## src/rtl/controlador_arranque_rv32i_pkg.sv

```systemverilog
// rv32i_pkg
// Shared definitions for the rv32i boot-and-run sequencer.
//   estado_t   : 2-bit sequencer state, also driven out on the estado port
//   OPC_ECALL  : ECALL encoding, stops execution
//   OPC_EBREAK : EBREAK encoding, stops execution
//   es_trampa  : true when a fetched word is one of the two stop instructions
package rv32i_pkg;

  typedef enum logic [1:0] {
    CARGA    = 2'b00,
    ARRANQUE = 2'b01,
    EJECUTA  = 2'b10,
    DETENIDO = 2'b11
  } estado_t;

  localparam logic [31:0] OPC_ECALL  = 32'h0000_0073;
  localparam logic [31:0] OPC_EBREAK = 32'h0010_0073;

  function automatic logic es_trampa(input logic [31:0] instr);
    return (instr == OPC_ECALL) || (instr == OPC_EBREAK);
  endfunction

endpackage

```

## src/rtl/controlador_arranque_rv32i_if.sv

```systemverilog
// controlador_arranque_rv32i_if
// Program-load bus of the boot sequencer: the byte stream coming in and the
// instruction-memory write port going out.
//   byte_dato/byte_valido/byte_listo : byte stream, valid/ready handshake
//   fin_carga                        : one-cycle end-of-stream pulse
//   imem_we/imem_dir/imem_dato       : one-cycle word write into instruction memory
// The master modport is the host/memory side, the slave modport the sequencer.
interface controlador_arranque_rv32i_if #(
  parameter int ADDR_W = 8
);

  logic [7:0]        byte_dato;
  logic              byte_valido;
  logic              byte_listo;
  logic              fin_carga;
  logic              imem_we;
  logic [ADDR_W-1:0] imem_dir;
  logic [31:0]       imem_dato;

  modport master (
    output byte_dato, byte_valido, fin_carga,
    input  byte_listo, imem_we, imem_dir, imem_dato
  );

  modport slave (
    input  byte_dato, byte_valido, fin_carga,
    output byte_listo, imem_we, imem_dir, imem_dato
  );

endinterface

```

## src/rtl/controlador_arranque_rv32i_empaquetador_bytes.sv

```systemverilog
// empaquetador_bytes
// Packs a little-endian byte stream into 32-bit words and emits one
// registered write strobe per word.
//   clk_RV, reset        : clock, synchronous active-high reset
//   habilitado           : packing allowed (sequencer is loading)
//   byte_dato/valido     : incoming byte; byte_listo is the ready side
//   vaciar               : end of stream; a partial word is zero-padded and written
//   escribe              : a word write is being registered on this edge
//   palabra_valida/dir/dato : registered write strobe, word address and word
module empaquetador_bytes #(
  parameter int ADDR_W         = 8,
  parameter int N_PALABRAS_MAX = 256
) (
  input  logic              clk_RV,
  input  logic              reset,
  input  logic              habilitado,
  input  logic [7:0]        byte_dato,
  input  logic              byte_valido,
  output logic              byte_listo,
  input  logic              vaciar,
  output logic              escribe,
  output logic              palabra_valida,
  output logic [ADDR_W-1:0] palabra_dir,
  output logic [31:0]       palabra_dato
);

  logic [1:0]    cuenta;
  logic [31:0]   acumulado;
  logic [ADDR_W:0] indice;
  logic          lleno;
  logic          acepta;
  logic [31:0]   palabra_sig;

  // indice is one bit wider than the address so it can reach N_PALABRAS_MAX
  assign lleno      = (indice == (ADDR_W+1)'(N_PALABRAS_MAX));
  assign byte_listo = habilitado && !lleno;
  assign acepta     = byte_valido && byte_listo;

  // acumulado keeps unfilled upper bytes at zero, which gives the padding for free
  always_comb begin
    palabra_sig = acumulado;
    if (acepta) begin
      palabra_sig = acumulado | ({24'd0, byte_dato} << {cuenta, 3'b000});
    end
  end

  // A byte arriving with vaciar is folded into the flushed word; a flush with
  // no bytes pending produces no write
  assign escribe = acepta ? ((cuenta == 2'd3) || vaciar)
                          : (vaciar && habilitado && (cuenta != 2'd0) && !lleno);

  always_ff @(posedge clk_RV) begin
    if (reset) begin
      cuenta         <= 2'd0;
      acumulado      <= 32'd0;
      indice         <= '0;
      palabra_valida <= 1'b0;
      palabra_dir    <= '0;
      palabra_dato   <= 32'd0;
    end else begin
      palabra_valida <= escribe;
      if (escribe) begin
        palabra_dir  <= indice[ADDR_W-1:0];
        palabra_dato <= palabra_sig;
        indice       <= indice + (ADDR_W+1)'(1);
        cuenta       <= 2'd0;
        acumulado    <= 32'd0;
      end else if (acepta) begin
        acumulado <= palabra_sig;
        cuenta    <= cuenta + 2'd1;
      end
    end
  end

endmodule

```

## src/rtl/controlador_arranque_rv32i.sv

```systemverilog
// controlador_arranque_rv32i
// Boot-and-run sequencer for the single-cycle rv32i core: loads the program
// into instruction memory with the core held in reset, releases it for
// execution, counts cycles and stops on ECALL/EBREAK or a cycle timeout.
//   clk_RV, reset        : clock, synchronous active-high reset
//   bus                  : byte stream in / instruction-memory writes out
//   instruccion          : word the core is currently fetching
//   cpu_reset, cpu_habilitar : core reset and clock enable
//   estado               : CARGA / ARRANQUE / EJECUTA / DETENIDO
//   ciclos               : executed-cycle count (saturating)
//   detenido, timeout    : stopped flag, and sticky "stopped by cycle limit"
// N_PALABRAS_MAX must not exceed 2**ADDR_W; CICLOS_ARRANQUE must be at least 1.
module controlador_arranque_rv32i
  import rv32i_pkg::*;
#(
  parameter int ADDR_W          = 8,
  parameter int N_PALABRAS_MAX  = 256,
  parameter int CICLOS_ARRANQUE = 2,
  parameter int MAX_CICLOS      = 200
) (
  input  logic                        clk_RV,
  input  logic                        reset,
  controlador_arranque_rv32i_if.slave bus,
  input  logic [31:0]                 instruccion,
  output logic                        cpu_reset,
  output logic                        cpu_habilitar,
  output logic [1:0]                  estado,
  output logic [31:0]                 ciclos,
  output logic                        detenido,
  output logic                        timeout
);

  estado_t     estado_q, estado_sig;
  logic        cerrando;
  logic [31:0] contador_arranque;
  logic        habilitado;
  logic        vaciar;
  logic        escribe;
  logic        trampa;
  logic        limite;
  logic        cpu_reset_sig, cpu_habilitar_sig, detenido_sig;

  // cerrando marks the one cycle in which the final word write is on the bus;
  // loading is closed then, and ARRANQUE follows on the next edge
  assign habilitado = (estado_q == CARGA) && !cerrando;
  assign vaciar     = habilitado && bus.fin_carga;
  assign trampa     = es_trampa(instruccion);
  assign limite     = (ciclos == 32'(MAX_CICLOS - 1));
  assign estado     = estado_q;

  empaquetador_bytes #(
    .ADDR_W         (ADDR_W),
    .N_PALABRAS_MAX (N_PALABRAS_MAX)
  ) u_empaquetador (
    .clk_RV         (clk_RV),
    .reset          (reset),
    .habilitado     (habilitado),
    .byte_dato      (bus.byte_dato),
    .byte_valido    (bus.byte_valido),
    .byte_listo     (bus.byte_listo),
    .vaciar         (vaciar),
    .escribe        (escribe),
    .palabra_valida (bus.imem_we),
    .palabra_dir    (bus.imem_dir),
    .palabra_dato   (bus.imem_dato)
  );

  // State register together with the registered core controls
  always_ff @(posedge clk_RV) begin
    if (reset) begin
      estado_q      <= CARGA;
      cerrando      <= 1'b0;
      cpu_reset     <= 1'b1;
      cpu_habilitar <= 1'b0;
      detenido      <= 1'b0;
    end else begin
      estado_q      <= estado_sig;
      cerrando      <= vaciar && escribe;
      cpu_reset     <= cpu_reset_sig;
      cpu_habilitar <= cpu_habilitar_sig;
      detenido      <= detenido_sig;
    end
  end

  // Next-state logic; trap and cycle limit both lead to DETENIDO
  always_comb begin
    estado_sig = estado_q;
    case (estado_q)
      CARGA: begin
        if (cerrando || (vaciar && !escribe)) begin
          estado_sig = ARRANQUE;
        end
      end
      ARRANQUE: begin
        if (contador_arranque == 32'(CICLOS_ARRANQUE - 1)) begin
          estado_sig = EJECUTA;
        end
      end
      EJECUTA: begin
        if (trampa || limite) begin
          estado_sig = DETENIDO;
        end
      end
      DETENIDO: estado_sig = DETENIDO;
      default:  estado_sig = CARGA;
    endcase
  end

  // Core controls are decoded from the next state so they register in step
  // with estado; the core keeps its state (no reset) once stopped
  always_comb begin
    cpu_reset_sig     = 1'b1;
    cpu_habilitar_sig = 1'b0;
    detenido_sig      = 1'b0;
    case (estado_sig)
      EJECUTA: begin
        cpu_reset_sig     = 1'b0;
        cpu_habilitar_sig = 1'b1;
      end
      DETENIDO: begin
        cpu_reset_sig = 1'b0;
        detenido_sig  = 1'b1;
      end
      default: ;
    endcase
  end

  // Hold counter for ARRANQUE, executed-cycle counter and sticky timeout.
  // The trapping instruction's own edge is still counted.
  always_ff @(posedge clk_RV) begin
    if (reset) begin
      contador_arranque <= 32'd0;
      ciclos            <= 32'd0;
      timeout           <= 1'b0;
    end else begin
      contador_arranque <= (estado_q == ARRANQUE) ? contador_arranque + 32'd1 : 32'd0;
      if ((estado_q == ARRANQUE) && (estado_sig == EJECUTA)) begin
        ciclos <= 32'd0;
      end else if ((estado_q == EJECUTA) && (ciclos != '1)) begin
        ciclos <= ciclos + 32'd1;
      end
      if ((estado_q == EJECUTA) && limite && !trampa) begin
        timeout <= 1'b1;
      end
    end
  end

endmodule

```

## src/flat_wrapper.sv

```systemverilog
// flat-port wrapper written by rule: the top's interface ports become plain ports
module controlador_arranque_rv32i_flat import rv32i_pkg::*;
#(
  parameter int ADDR_W          = 8,
  parameter int N_PALABRAS_MAX  = 256,
  parameter int CICLOS_ARRANQUE = 2,
  parameter int MAX_CICLOS      = 200
)
  (clk_RV, reset, instruccion, cpu_reset, cpu_habilitar, estado, ciclos, detenido, timeout, bus_byte_dato, bus_byte_valido, bus_fin_carga, bus_byte_listo, bus_imem_we, bus_imem_dir, bus_imem_dato);
  controlador_arranque_rv32i_if #(.ADDR_W(ADDR_W)) bus_i ();
  input  logic clk_RV;
  input  logic reset;
  input  logic [31:0] instruccion;
  output logic cpu_reset;
  output logic cpu_habilitar;
  output logic [1:0] estado;
  output logic [31:0] ciclos;
  output logic detenido;
  output logic timeout;
  input wire logic [$bits(bus_i.byte_dato)-1:0] bus_byte_dato;
  input wire logic [$bits(bus_i.byte_valido)-1:0] bus_byte_valido;
  input wire logic [$bits(bus_i.fin_carga)-1:0] bus_fin_carga;
  output wire logic [$bits(bus_i.byte_listo)-1:0] bus_byte_listo;
  output wire logic [$bits(bus_i.imem_we)-1:0] bus_imem_we;
  output wire logic [$bits(bus_i.imem_dir)-1:0] bus_imem_dir;
  output wire logic [$bits(bus_i.imem_dato)-1:0] bus_imem_dato;
  assign bus_i.byte_dato = bus_byte_dato;
  assign bus_i.byte_valido = bus_byte_valido;
  assign bus_i.fin_carga = bus_fin_carga;
  assign bus_byte_listo = bus_i.byte_listo;
  assign bus_imem_we = bus_i.imem_we;
  assign bus_imem_dir = bus_i.imem_dir;
  assign bus_imem_dato = bus_i.imem_dato;
  controlador_arranque_rv32i #(.ADDR_W(ADDR_W), .N_PALABRAS_MAX(N_PALABRAS_MAX), .CICLOS_ARRANQUE(CICLOS_ARRANQUE), .MAX_CICLOS(MAX_CICLOS)) u_core (.clk_RV(clk_RV), .reset(reset), .bus(bus_i), .instruccion(instruccion), .cpu_reset(cpu_reset), .cpu_habilitar(cpu_habilitar), .estado(estado), .ciclos(ciclos), .detenido(detenido), .timeout(timeout));
endmodule
```

## config.mk

```make
export PLATFORM = asap7
export DESIGN_NAME = controlador_arranque_rv32i_flat
export DESIGN_NICKNAME = d
export VERILOG_FILES = /design/src/rtl/controlador_arranque_rv32i_pkg.sv /design/src/rtl/controlador_arranque_rv32i_if.sv /design/src/rtl/controlador_arranque_rv32i_empaquetador_bytes.sv /design/src/rtl/controlador_arranque_rv32i.sv /design/src/flat_wrapper.sv
export SDC_FILE = /design/constraint.sdc
export NUM_CORES = 1
export LEC_CHECK = 0
export CAP_MARGIN = 15
export CORE_MARGIN = 1
export CORE_UTILIZATION = 60
export CORNER = BC
export CTS_BUF_LIST = BUFx16f_ASAP7_75t_R
export DETAILED_ROUTE_END_ITERATION = 6
export DONT_BUFFER_PORTS = 1
export GPL_TIMING_DRIVEN = 0
export PLACE_DENSITY = 0.84
export SETUP_SLACK_MARGIN = 10.0
export SYNTH_ARGS = -nofsm -noshare
export SYNTH_HDL_FRONTEND = slang
export SYNTH_SLANG_ARGS = --single-unit
```

## constraint.sdc

```tcl
# times in ps, capacitances in fF
create_clock -name clk_RV -period 390 [get_ports clk_RV]
set_clock_uncertainty 15 [all_clocks]
set_input_delay 19.5 -clock clk_RV [delete_from_list [all_inputs] [get_ports clk_RV]]
set_output_delay 19.5 -clock clk_RV [all_outputs]
set_load 1 [all_outputs]
```

Yosys cells after proc, flatten, opt, wreduce, memory -nomap -nowiden. Cells that the tools add are included.

Logic and storage cells: 69. Input bits: 44. Bits in registers: 155.

$add $sub $neg: 4. Multiplexer cells: 9. Reductions and logical operators: 27. Bitwise operators: 2. Shifts and indexed selects: 1. Equality and inequality tests: 12.

Operators by type and width (count): $add 32x1->32 const B (2); $eq 32x1->1 const B (1); $eq 32x21->1 const B (1); $eq 32x7->1 const B (1); $eq 32x8->1 const B (1); $mux 32 (1); $ne 32x32->1 const B (1); $or 32x32->32 (1); $shl 8x5->32 (1); $logic_and 1x1->1 (13); $eq 2x2->1 const B (5); $add 9x1->9 const B (1); $eq 9x9->1 const B (1); $pmux 2 s4 (1); $reduce_or 2->1 (4); $mux 2 (3); $logic_not 1->1 (4); $logic_or 1x1->1 (4); $mux 1 (4); $add 2x1->2 const B (1); $eq 2x1->1 const B (1); $logic_not 2->1 (1); $reduce_bool 2->1 (1); $not 1->1 (1).

Longest topological paths before layout. Gate-level depths: netlist of the first run.

Depth after elaboration: 15. Gate-level depth with buffers: 9.

Cells and area by module. Synthesis of the first run repeated with hierarchy kept, for this count alone.

Cell total of the unflattened synthesis: 718. Area, all modules: 98.940 µm².

Modules (own cells, without submodules): controlador_arranque_rv32i (instances 1, cells each 396, area an instance 50.549 µm²); empaquetador_bytes (instances 1, cells each 322, area an instance 48.391 µm²).

Worst setup path after synthesis of the first run. No wires, ideal clock.

Path kind: register to register. From: reg u_core.contador_arranque[1]. To: reg u_core.contador_arranque[29]. Data arrival time: 250.5 ps. Path buffers: 2. Slack: 109.6 ps. Cell stages (with the launch flop): 9. Cell sequence: DFFHQNx1 -> OR5x1 -> OR5x1 -> BUFx3 -> OR3x1 -> BUFx3 -> OR4x1 -> XOR2x2 -> AND2x4.

Cells in the longest elaborated chain, start to end: 1.

RTL lines: from (decl) (RTL line controlador_arranque_rv32i.sv:35) `logic [31:0] contador_arranque;`; from (signal assigned) (RTL line controlador_arranque_rv32i.sv:136) `contador_arranque <= (estado_q == ARRANQUE) ? contador_arranque + 32'd1 : 32'd0;`; $add 32x1->32 (RTL line controlador_arranque_rv32i.sv:136).

No other way between the ends. A chain may end at the register's enable or synchronous reset.

Worst setup path after layout of the first run. Ends and elaborated chain as after synthesis.

==> results.cfg, run 1 <==
[routing]
firstDrtPassIters = 3
route.antenna.remaining_nets = 0
vias_per_cell = 7.463
vias = 6291
remaining_drc_errors = 0
wire_per_inst_um = 2.084
wl_mm = 1.757
drtIter0Drc = 108

[finish]
drive_above_1_share_pct = 26.23
multi_input_area_um2 = 43.22
antenna_cells = 0
seq_area_um2 = 45.20
layout_commonest_cell = DFFHQNx1
utilization_pct = 68.87
final_area_um2 = 107.2
finalNetCount = 782
final_cells = 843
fill_cells = 697
area_growth_pct = 12.87
mostFrequentLayoutCells = DFFHQNx1, INVx1, AND3x1

[cts]
cts.clk_slew.worst_paths_ps = 11
post-cts-setup-buffers = 0
clkLatencyLatePin_ps = 47
cts_tree = done
cts_root_buf = BUFx16f
numCtsBuffers = 17
ctsResizeCount = 0
cts_max_level = 4
clockBufferDepth = 2
clock_sinks = 155

[critical_path]
setup.worst_path.class = flip-flop to flip-flop
start_kind = flip-flop
critPathSlowestCell = DFFHQNx1
worstPathMaxFanout = 8
cp.required_ps = 415
max_stage_delay_ps = 51
arrival_ps = 314
crit_chain = OR5x1, OR5x1, BUFx3, OR3x1, BUFx3, OR4x1, XOR2x2, AND2x4
cp_num_buf_inv = 2
reg2reg_from = u_core.contador_arranque[1]$_SDFF_PP0_
path_depth = 8
regToRegSetupSlack_ps = 101
crit_family = simple AND/OR/NAND/NOR gates
endpoint = u_core.contador_arranque[29]$_SDFF_PP0_
cp-startpoint = u_core.contador_arranque[1]$_SDFF_PP0_
reg2reg_to = u_core.contador_arranque[29]$_SDFF_PP0_
reg2reg_depth = 8
cp-end-kind = flip-flop

[power_and_ir_drop]
seqPwrFrac_pct = 42.0
power.leakage_uw = 0.06642
power_frac_comb_pct = 7.0
power.net_switching_uw = 368.7
p_int_uw = 1127
clockPowerShare_pct = 51.0
powerDensity_nw_per_um2 = 13960
switching_share_pct = 24.64
ir_drop_v = 0.004270

[synthesis]
synth_nets = 739
yosys_warnings = 1
ys_types = 28
syn_avg_cell_area_um2 = 0.1366
synthCells = 695
synth_area_um2 = 94.95
yosysSeqAreaShare_pct = 47.60
ys_ff_latch = 155

[die]
dieHeight_um = 14.58
initial_core_util_pct = 61.02
ios = 124
row_count = 46
die-area_um2 = 212.5
core_area_um2 = 155.6
die_w_um = 14.58

[global_route]
grt_pass1_vias = 5981
grtUsageTotal_pct = 10.19
grt_pass1_wl_mm = 2.814
grt_max_degree = 17
globalRouteOverflowTotal = 0

[sta]
hold_viol = 0
finalSetupTns_ps = 0
worstMarginPinSlew_ps = 54.59
rsz0062_at_grt = false
setup_violations = 0
maxSlewViolCount = 0
slew_headroom_pct = 82.94
fmax_mhz = 3462
post-route-period-util_pct = 74.06
min_period_ps = 288.8

[placed_design]
dpl-instance-area_um2 = 97.63
gp_congestion = 0.5884
placed_cells = 787
dp_hpwl_mm = 1.286
port_buffers = 0

[job]
max_cap_viol_count = 0

[worst_hold_path]
hold_path_class = input port to flip-flop

[status]
status = complete, no violations
==> cell usage after synthesis (all sizes together) <==
| master | count | area share (%) |
|---|---|---|
| OR5 | 10 | 1.2 |
| AND2 | 30 | 2.8 |
| OAI22 | 37 | 5.7 |
| AO22 | 3 | 0.41 |
| XOR2 | 10 | 1.7 |
| OA211 | 6 | 0.74 |
| XNOR2 | 11 | 1.9 |
| NOR2 | 40 | 3.7 |
| OR3 | 28 | 2.6 |
| OR4 | 25 | 2.7 |
| AO21 | 4 | 0.37 |
| AND4 | 21 | 2.3 |
| INV | 101 | 4.7 |
| OA21 | 34 | 3.7 |
| AND3 | 52 | 4.8 |
| OR2 | 22 | 2.0 |
| AOI21 | 7 | 0.86 |
| BUF | 28 | 2.2 |
| AOI211 | 2 | 0.37 |
| AOI22 | 1 | 0.15 |
| AND5 | 8 | 0.98 |
| NOR3 | 5 | 0.84 |
| DFFHQN | 155 | 48 |
| NAND2 | 34 | 3.1 |
| OAI21 | 20 | 2.5 |
| OA31 | 1 | 0.23 |
==> worst min-delay path, delay by kind of cell <==
family          cells  cell delay (ps)
simple gates        1                7
buf+inv             2               24
compound gates      1               22
==> per-layer routing <==
metal  track usage [%]  wire length (µm)  vias to the layer above
M3               20.56               865                      408
M4               4.580               207                       66
M2               21.71               630                     3368
M1                   -                 -                     2449
M6                   0                 0                        0
M7                   0                 0                        -
M5               2.942                54                        0
==> cells by family (layout without fill, tap and decap cells) <==
| logic type | after synthesis | after routing | synth area share (%) |
|---|---|---|---|
| AO/OA/AOI/OAI | 115 | 115 | 14.93 |
| XOR/XNOR | 21 | 21 | 3.547 |
| buffers and inverters | 129 | 185 | 6.880 |
| flip-flops | 155 | 155 | 47.60 |
| AND/OR/NAND/NOR | 275 | 275 | 27.04 |
==> layout make-up <==
type                    instances  area share (%)
flip-flops and latches        155           42.18
multi-input cells             411           40.33
clock buffers                  19           5.687
inverters                     101           4.122
well taps                      92           2.503
plain buffers                  28           1.973
repair buffers                 24           1.633
clock inverters                13           1.578
==> worst min-delay path by stage <==
stage                                                                   start                                                   to  slack [ps]  depth (start not counted)
after floorplan                                                         reset                          u_core.timeout$_SDFFE_PP0P_          17                          2
after global placement    u_core.u_empaquetador.palabra_dato[24]$_SDFFE_PP0P_  u_core.u_empaquetador.palabra_dato[24]$_SDFFE_PP0P_          20                          1
after detailed placement  u_core.u_empaquetador.palabra_dato[16]$_SDFFE_PP0P_  u_core.u_empaquetador.palabra_dato[16]$_SDFFE_PP0P_          20                          1
after CTS                                                    bus_byte_dato[3]  u_core.u_empaquetador.palabra_dato[27]$_SDFFE_PP0P_         0.2                          4
after global routing                                         bus_byte_dato[3]   u_core.u_empaquetador.palabra_dato[3]$_SDFFE_PP0P_         0.6                          4
final                                                        bus_byte_dato[3]     u_core.u_empaquetador.acumulado[11]$_SDFFE_PP0P_         0.9                          4
==> state kept, by name, indices dropped and copies added (netlist names), 2 cells and up <==
signal	flops
u_core.u_empaquetador.palabra_dato	32
u_core.u_empaquetador.palabra_dir	8
u_core.u_empaquetador.indice	9
u_core.contador_arranque	32
u_core.u_empaquetador.acumulado	32
u_core.u_empaquetador.cuenta	2
u_core.estado	2
u_core.ciclos	32
==> power groups by stage <==
| stage | Clock, µW | Sequential [µW] | Combinational [µW] |
|---|---|---|---|
| 5_1_grt | 786 | 628 | 110 |
| 3_3_place_gp | 0 | 645 | 97.6 |
| 2_1_floorplan | 0 | 644 | 88.4 |
| 4_1_cts | 766 | 629 | 105 |
| 6_report | 763 | 628 | 105 |
| 3_5_place_dp | 0 | 645 | 98.5 |
==> what timing repair did <==
action	4_1_cts	5_1_grt
setup endpoints to repair	0	0
endpoints found under the hold margin	81	0
hold buffers	24	0
==> per-stage QoR <==
stage / hold WS (ps) / total power, µW / worst slack (ps)
after global routing: 0.6158 / 1524 / 94.04
after global placement: 20.16 / 742.7 / 100.5
after CTS: 0.1592 / 1500 / 103.7
after floorplan: 17.44 / 732.8 / 109.6
final: 0.9165 / 1496 / 101.2
after detailed placement: 20.34 / 743.9 / 98.95
(Power assumes the default switching activity.)
==> run 2: changes to the inputs <==
- CORE_UTILIZATION: 60 -> 57
- clock period: 390 -> 250 ps (I/O delays scaled with it)
==> results.cfg, run 2 (synthesis gave the netlist of run 1 again) <==
[status]
status = complete, no violations

[die]
die_w_um = 14.91
core_area_um2 = 163.1
row_count = 47
dieHeight_um = 14.91
die-area_um2 = 222.2
initial_core_util_pct = 58.22
ios = 124

[sta]
worst_slack_ps = 0.3726
hold_viol = 0
worstMarginPinSlew_ps = 52.69
min_period_ps = 249.6
maxSlewViolCount = 0
slew_headroom_pct = 83.53
fmax_mhz = 4006
setup_violations = 0
rsz0062_at_grt = true
post-route-period-util_pct = 99.85
finalSetupTns_ps = 0

[power_and_ir_drop]
power.leakage_uw = 0.07985
powerDensity_nw_per_um2 = 21170
ir_drop_v = 0.007180

[finish]
fill_cells = 711
mostFrequentLayoutCells = DFFHQNx1, INVx1, BUFx3
area_growth_pct = 21.61
final_cells = 914
drive_above_1_share_pct = 35.12
antenna_cells = 0
final_area_um2 = 115.5
layout_commonest_cell = DFFHQNx1
finalNetCount = 851

[critical_path]
critPathSlowestCell = DFFHQNx1
arrival_ps = 271
setup.worst_path.class = flip-flop to flip-flop
start_kind = flip-flop
reg2reg_to = u_core.contador_arranque[29]$_SDFF_PP0_
regToRegSetupSlack_ps = 0.4
reg2reg_from = u_core.contador_arranque[4]$_SDFF_PP0_
reg2reg_depth = 8
cp-end-kind = flip-flop
cp.required_ps = 271
worstPathMaxFanout = 4
crit_chain = OR5x1, OR5x1, BUFx3, OR3x1, BUFx3, OR4x1, XOR2x2, AND2x4
max_stage_delay_ps = 37

[cts]
cts_max_level = 4
cts.clk_slew.worst_paths_ps = 10
clock_sinks = 155
clkLatencyLatePin_ps = 47
cts_tree = done
numCtsBuffers = 17
clockBufferDepth = 2
cts_root_buf = BUFx16f

[placed_design]
dp_hpwl_mm = 1.325
port_buffers = 0
dpl-instance-area_um2 = 98.11
dp_slack_ps = -32.34
placed_cells = 789
gp_congestion = 0.6034

[global_route]
grt_max_degree = 17
grtUsageTotal_pct = 10.50
grt_pass1_vias = 6329
grt_pass1_wl_mm = 3.062
globalRouteOverflowTotal = 0

[routing]
m2_length_um = 695
vias = 6743
dr_wl_m3_mm = 1.009
wire_per_inst_um = 2.142
vias_per_cell = 7.377
route.antenna.remaining_nets = 0
firstDrtPassIters = 4
remaining_drc_errors = 0
wl_mm = 1.958
dr_wl_m4_um = 193
drtIter0Drc = 142

[worst_hold_path]
hold_path_class = input port to flip-flop
holdPathStages = 5
min-delay-start = instruccion[10]
whs_endpoint = u_core.detenido$_SDFF_PP0_

[job]
max_cap_viol_count = 0
==> run 2: how the worst max path moves through the flow <==
stage | endpoint | from | depth (start not counted)
finish | u_core.contador_arranque[29]$_SDFF_PP0_ | u_core.contador_arranque[4]$_SDFF_PP0_ | 8
global route | u_core.contador_arranque[29]$_SDFF_PP0_ | u_core.contador_arranque[4]$_SDFF_PP0_ | 8
CTS | u_core.contador_arranque[24]$_SDFF_PP0_ | u_core.contador_arranque[0]$_SDFF_PP0_ | 7
detailed placement | u_core.contador_arranque[29]$_SDFF_PP0_ | u_core.contador_arranque[0]$_SDFF_PP0_ | 8
global placement | u_core.contador_arranque[29]$_SDFF_PP0_ | u_core.contador_arranque[0]$_SDFF_PP0_ | 8
floorplan | u_core.contador_arranque[29]$_SDFF_PP0_ | u_core.contador_arranque[0]$_SDFF_PP0_ | 8
==> run 2: area by class of cell <==
| class | instances | area [µm²] | share of cell area, % |
|---|---|---|---|
| well taps | 94 | 2.741 | 2.374 |
| repair buffers | 93 | 7.902 | 6.844 |
| flip-flops and latches | 155 | 45.34 | 39.27 |
| plain buffers | 28 | 3.222 | 2.791 |
| multi-input cells | 411 | 43.93 | 38.05 |
| clock buffers | 23 | 7.377 | 6.390 |
| clock inverters | 9 | 0.5249 | 0.4546 |
| inverters | 101 | 4.418 | 3.826 |
==> run 2: power breakdown <==
part	switching, µW	internal, µW
clock	423	845
sequential	9.93	971
combinational	112	83.4
total	545	1900
==> run 2: per-stage QoR <==
stage | hold slack, ps | power, µW | utilization, %
after CTS | 0.1360 | 2442 | 69.52
after floorplan | 10.44 | 1148 | -
after global routing | 3.232 | 2483 | 70.79
after detailed placement | 13.72 | 1166 | 60.16
after global placement | 14.22 | 1164 | 60.16
final | 3.907 | 2444 | 70.79
==> run 2: worst max-delay path: cells and delay by family (launching register included) <==
kind                   cells  cell delay (ps)
buffers and inverters      2               32
XOR/XNOR                   1               26
flip-flops                 1               37
AND/OR/NAND/NOR            5              127
==> run 2: routing by layer <==
metal	share of wire [%]	track usage [%]
M7	0	0
M6	0	0
M5	3.0	2.977
M4	9.9	4.019
M3	52	22.23
M2	35	21.79
==> run 2: repair_timing <==
item | 4_1_cts | 5_1_grt
setup buffers | 37 | 16
endpoints found under the hold margin | 83 | 0
cloned | 0 | 0
hold buffers | 40 | 0
setup endpoints to repair | 107 | 90
resized for setup | 27 | 16
pin swaps | 10 | 22
==> run 3: changes to the inputs <==
--- a/config.mk
+++ b/config.mk
@@ -7,5 +7,4 @@
 export LEC_CHECK = 0
 export CAP_MARGIN = 15
-export CORE_MARGIN = 1
 export CORE_UTILIZATION = 57
 export CORNER = BC
==> constraint.sdc (replaced) <==
# times in ps, capacitances in fF
create_clock -name clk_RV -period 250 [get_ports clk_RV]
set_clock_uncertainty 15 [all_clocks]
set_input_delay 25 -clock clk_RV [delete_from_list [all_inputs] [get_ports clk_RV]]
set_output_delay 25 -clock clk_RV [all_outputs]
set_load 1 [all_outputs]
==> results.cfg, run 3 (synthesis gave the netlist of run 1 again) <==
[placed_design]
placed_cells = 789
dp_slack_ps = -32.34
gp_congestion = 0.6034
dp_hpwl_mm = 1.325
port_buffers = 0

[critical_path]
reg2reg_depth = 8
reg2reg_to = u_core.contador_arranque[29]$_SDFF_PP0_
setup.worst_path.class = flip-flop to flip-flop
start_kind = flip-flop
regToRegSetupSlack_ps = -0.4
reg2reg_from = u_core.contador_arranque[4]$_SDFF_PP0_
cp-end-kind = flip-flop
cp.required_ps = 271
arrival_ps = 271
worstPathMaxFanout = 4

[routing]
wl_mm = 1.917
vias = 6551
remaining_drc_errors = 0
firstDrtPassIters = 4
wire_per_inst_um = 2.156
vias_per_cell = 7.369
drtIter0Drc = 166
route.antenna.remaining_nets = 0

[finish]
seq_area_um2 = 45.34
final_cells = 889
multi_input_area_um2 = 43.93
mostFrequentLayoutCells = DFFHQNx1, INVx1, BUFx3
finalNetCount = 826
utilization_pct = 69.68
area_growth_pct = 19.69
drive_above_1_share_pct = 33.08
fill_cells = 722
antenna_cells = 0
layout_commonest_cell = DFFHQNx1

[sta]
min_period_ps = 250.4
fmax_mhz = 3994
hold_viol = 0
slew_headroom_pct = 83.92
maxSlewViolCount = 0
rsz0062_at_grt = true
worstMarginPinSlew_ps = 51.45
hold-worst-slack_ps = 2.686
post-route-period-util_pct = 100.2
setup_violations = 1
worst_slack_ps = -0.4010

[power_and_ir_drop]
power.net_switching_uw = 540.9
powerDensity_nw_per_um2 = 21410
clockPowerShare_pct = 52.1
ir_drop_v = 0.007170
power.leakage_uw = 0.07843
power_frac_comb_pct = 7.6
switching_share_pct = 22.23
seqPwrFrac_pct = 40.3
p_int_uw = 1892

[cts]
cts_root_buf = BUFx16f
cts_max_level = 4
cts_tree = done
numCtsBuffers = 17
clkLatencyLatePin_ps = 47
clock_sinks = 155
clockBufferDepth = 2
cts.clk_slew.worst_paths_ps = 11

[global_route]
grt_pass1_vias = 6189
grt_pass1_wl_mm = 3.015
globalRouteOverflowTotal = 0
grt_max_degree = 17
grtUsageTotal_pct = 10.34

[job]
max_cap_viol_count = 0

[status]
failed_checks = setup timing
status = finished with violations

[die]
core_area_um2 = 163.1
ios = 124
initial_core_util_pct = 58.22
row_count = 47
die_w_um = 14.91
dieHeight_um = 14.91
die-area_um2 = 222.2

[worst_hold_path]
hold_path_class = input port to flip-flop
whs_endpoint = u_core.timeout$_SDFFE_PP0P_
holdPathStages = 4
min-delay-start = reset
## run 3: final cells by class
cell class,count,share of cell area (%)
timing repair buffer,68,5.325
buffer,28,2.861
inverter,101,3.888
clock buffer,23,6.492
sequential,155,39.90
clock inverter,9,0.4619
tap,94,2.412
multi-input combinational,411,38.66
## run 3: routing by layer
metal | GRT usage (%) | up-vias | wire length (µm)
M2 | 21.71 | 3509 | 689
M3 | 21.62 | 433 | 977
M5 | 2.958 | 0 | 56
M6 | 0 | 0 | 0
M4 | 4.001 | 72 | 194
M7 | 0 | - | 0
M1 | - | 2537 | -
## run 3: worst max-delay path, stage by stage, from the launching register on
cell      delay [ps]
DFFHQNx1          37
OR5x1             37
OR5x1             27
BUFx3             17
OR3x1             20
BUFx3             15
OR4x1             29
XOR2x2            26
AND2x4            13
## run 3: power groups by stage
stage          clock network [µW]  registers (µW)  logic (µW)
2_1_floorplan                   0            1010         143
3_3_place_gp                    0            1010         157
3_5_place_dp                    0            1010         159
4_1_cts                      1270             982         181
5_1_grt                      1300             980         193
6_report                     1270             981         185
## run 3: worst max-delay path by stage
stage                                           start                                 endpoint  slack [ps]  cells past startpoint
2_1_floorplan  u_core.contador_arranque[0]$_SDFF_PP0_  u_core.contador_arranque[29]$_SDFF_PP0_         -22                      8
3_3_place_gp   u_core.contador_arranque[0]$_SDFF_PP0_  u_core.contador_arranque[29]$_SDFF_PP0_         -30                      8
3_5_place_dp   u_core.contador_arranque[0]$_SDFF_PP0_  u_core.contador_arranque[29]$_SDFF_PP0_         -32                      8
4_1_cts        u_core.contador_arranque[0]$_SDFF_PP0_  u_core.contador_arranque[24]$_SDFF_PP0_           1                      7
5_1_grt        u_core.contador_arranque[4]$_SDFF_PP0_  u_core.contador_arranque[29]$_SDFF_PP0_          -4                      8
6_report       u_core.contador_arranque[4]$_SDFF_PP0_  u_core.contador_arranque[29]$_SDFF_PP0_        -0.4                      8
## run 3: what timing repair did
action                                 CTS  global route
cloned                                   0             0
endpoints found under the hold margin   73             0
pin swaps                               10            23
hold buffers                            17             0
setup endpoints to repair              107            88
resized for setup                       27            17
setup buffers                           37            14
## run 3: metrics by stage
step           total power, µW  cell area (µm²)  setup TNS [ps]
3_5_place_dp              1166            98.11          -564.9
2_1_floorplan             1148            95.37          -77.61
6_report                  2433            113.6         -0.4010
4_1_cts                   2433            111.7               0
5_1_grt                   2473            113.6          -9.964
3_3_place_gp              1164            98.11          -461.1
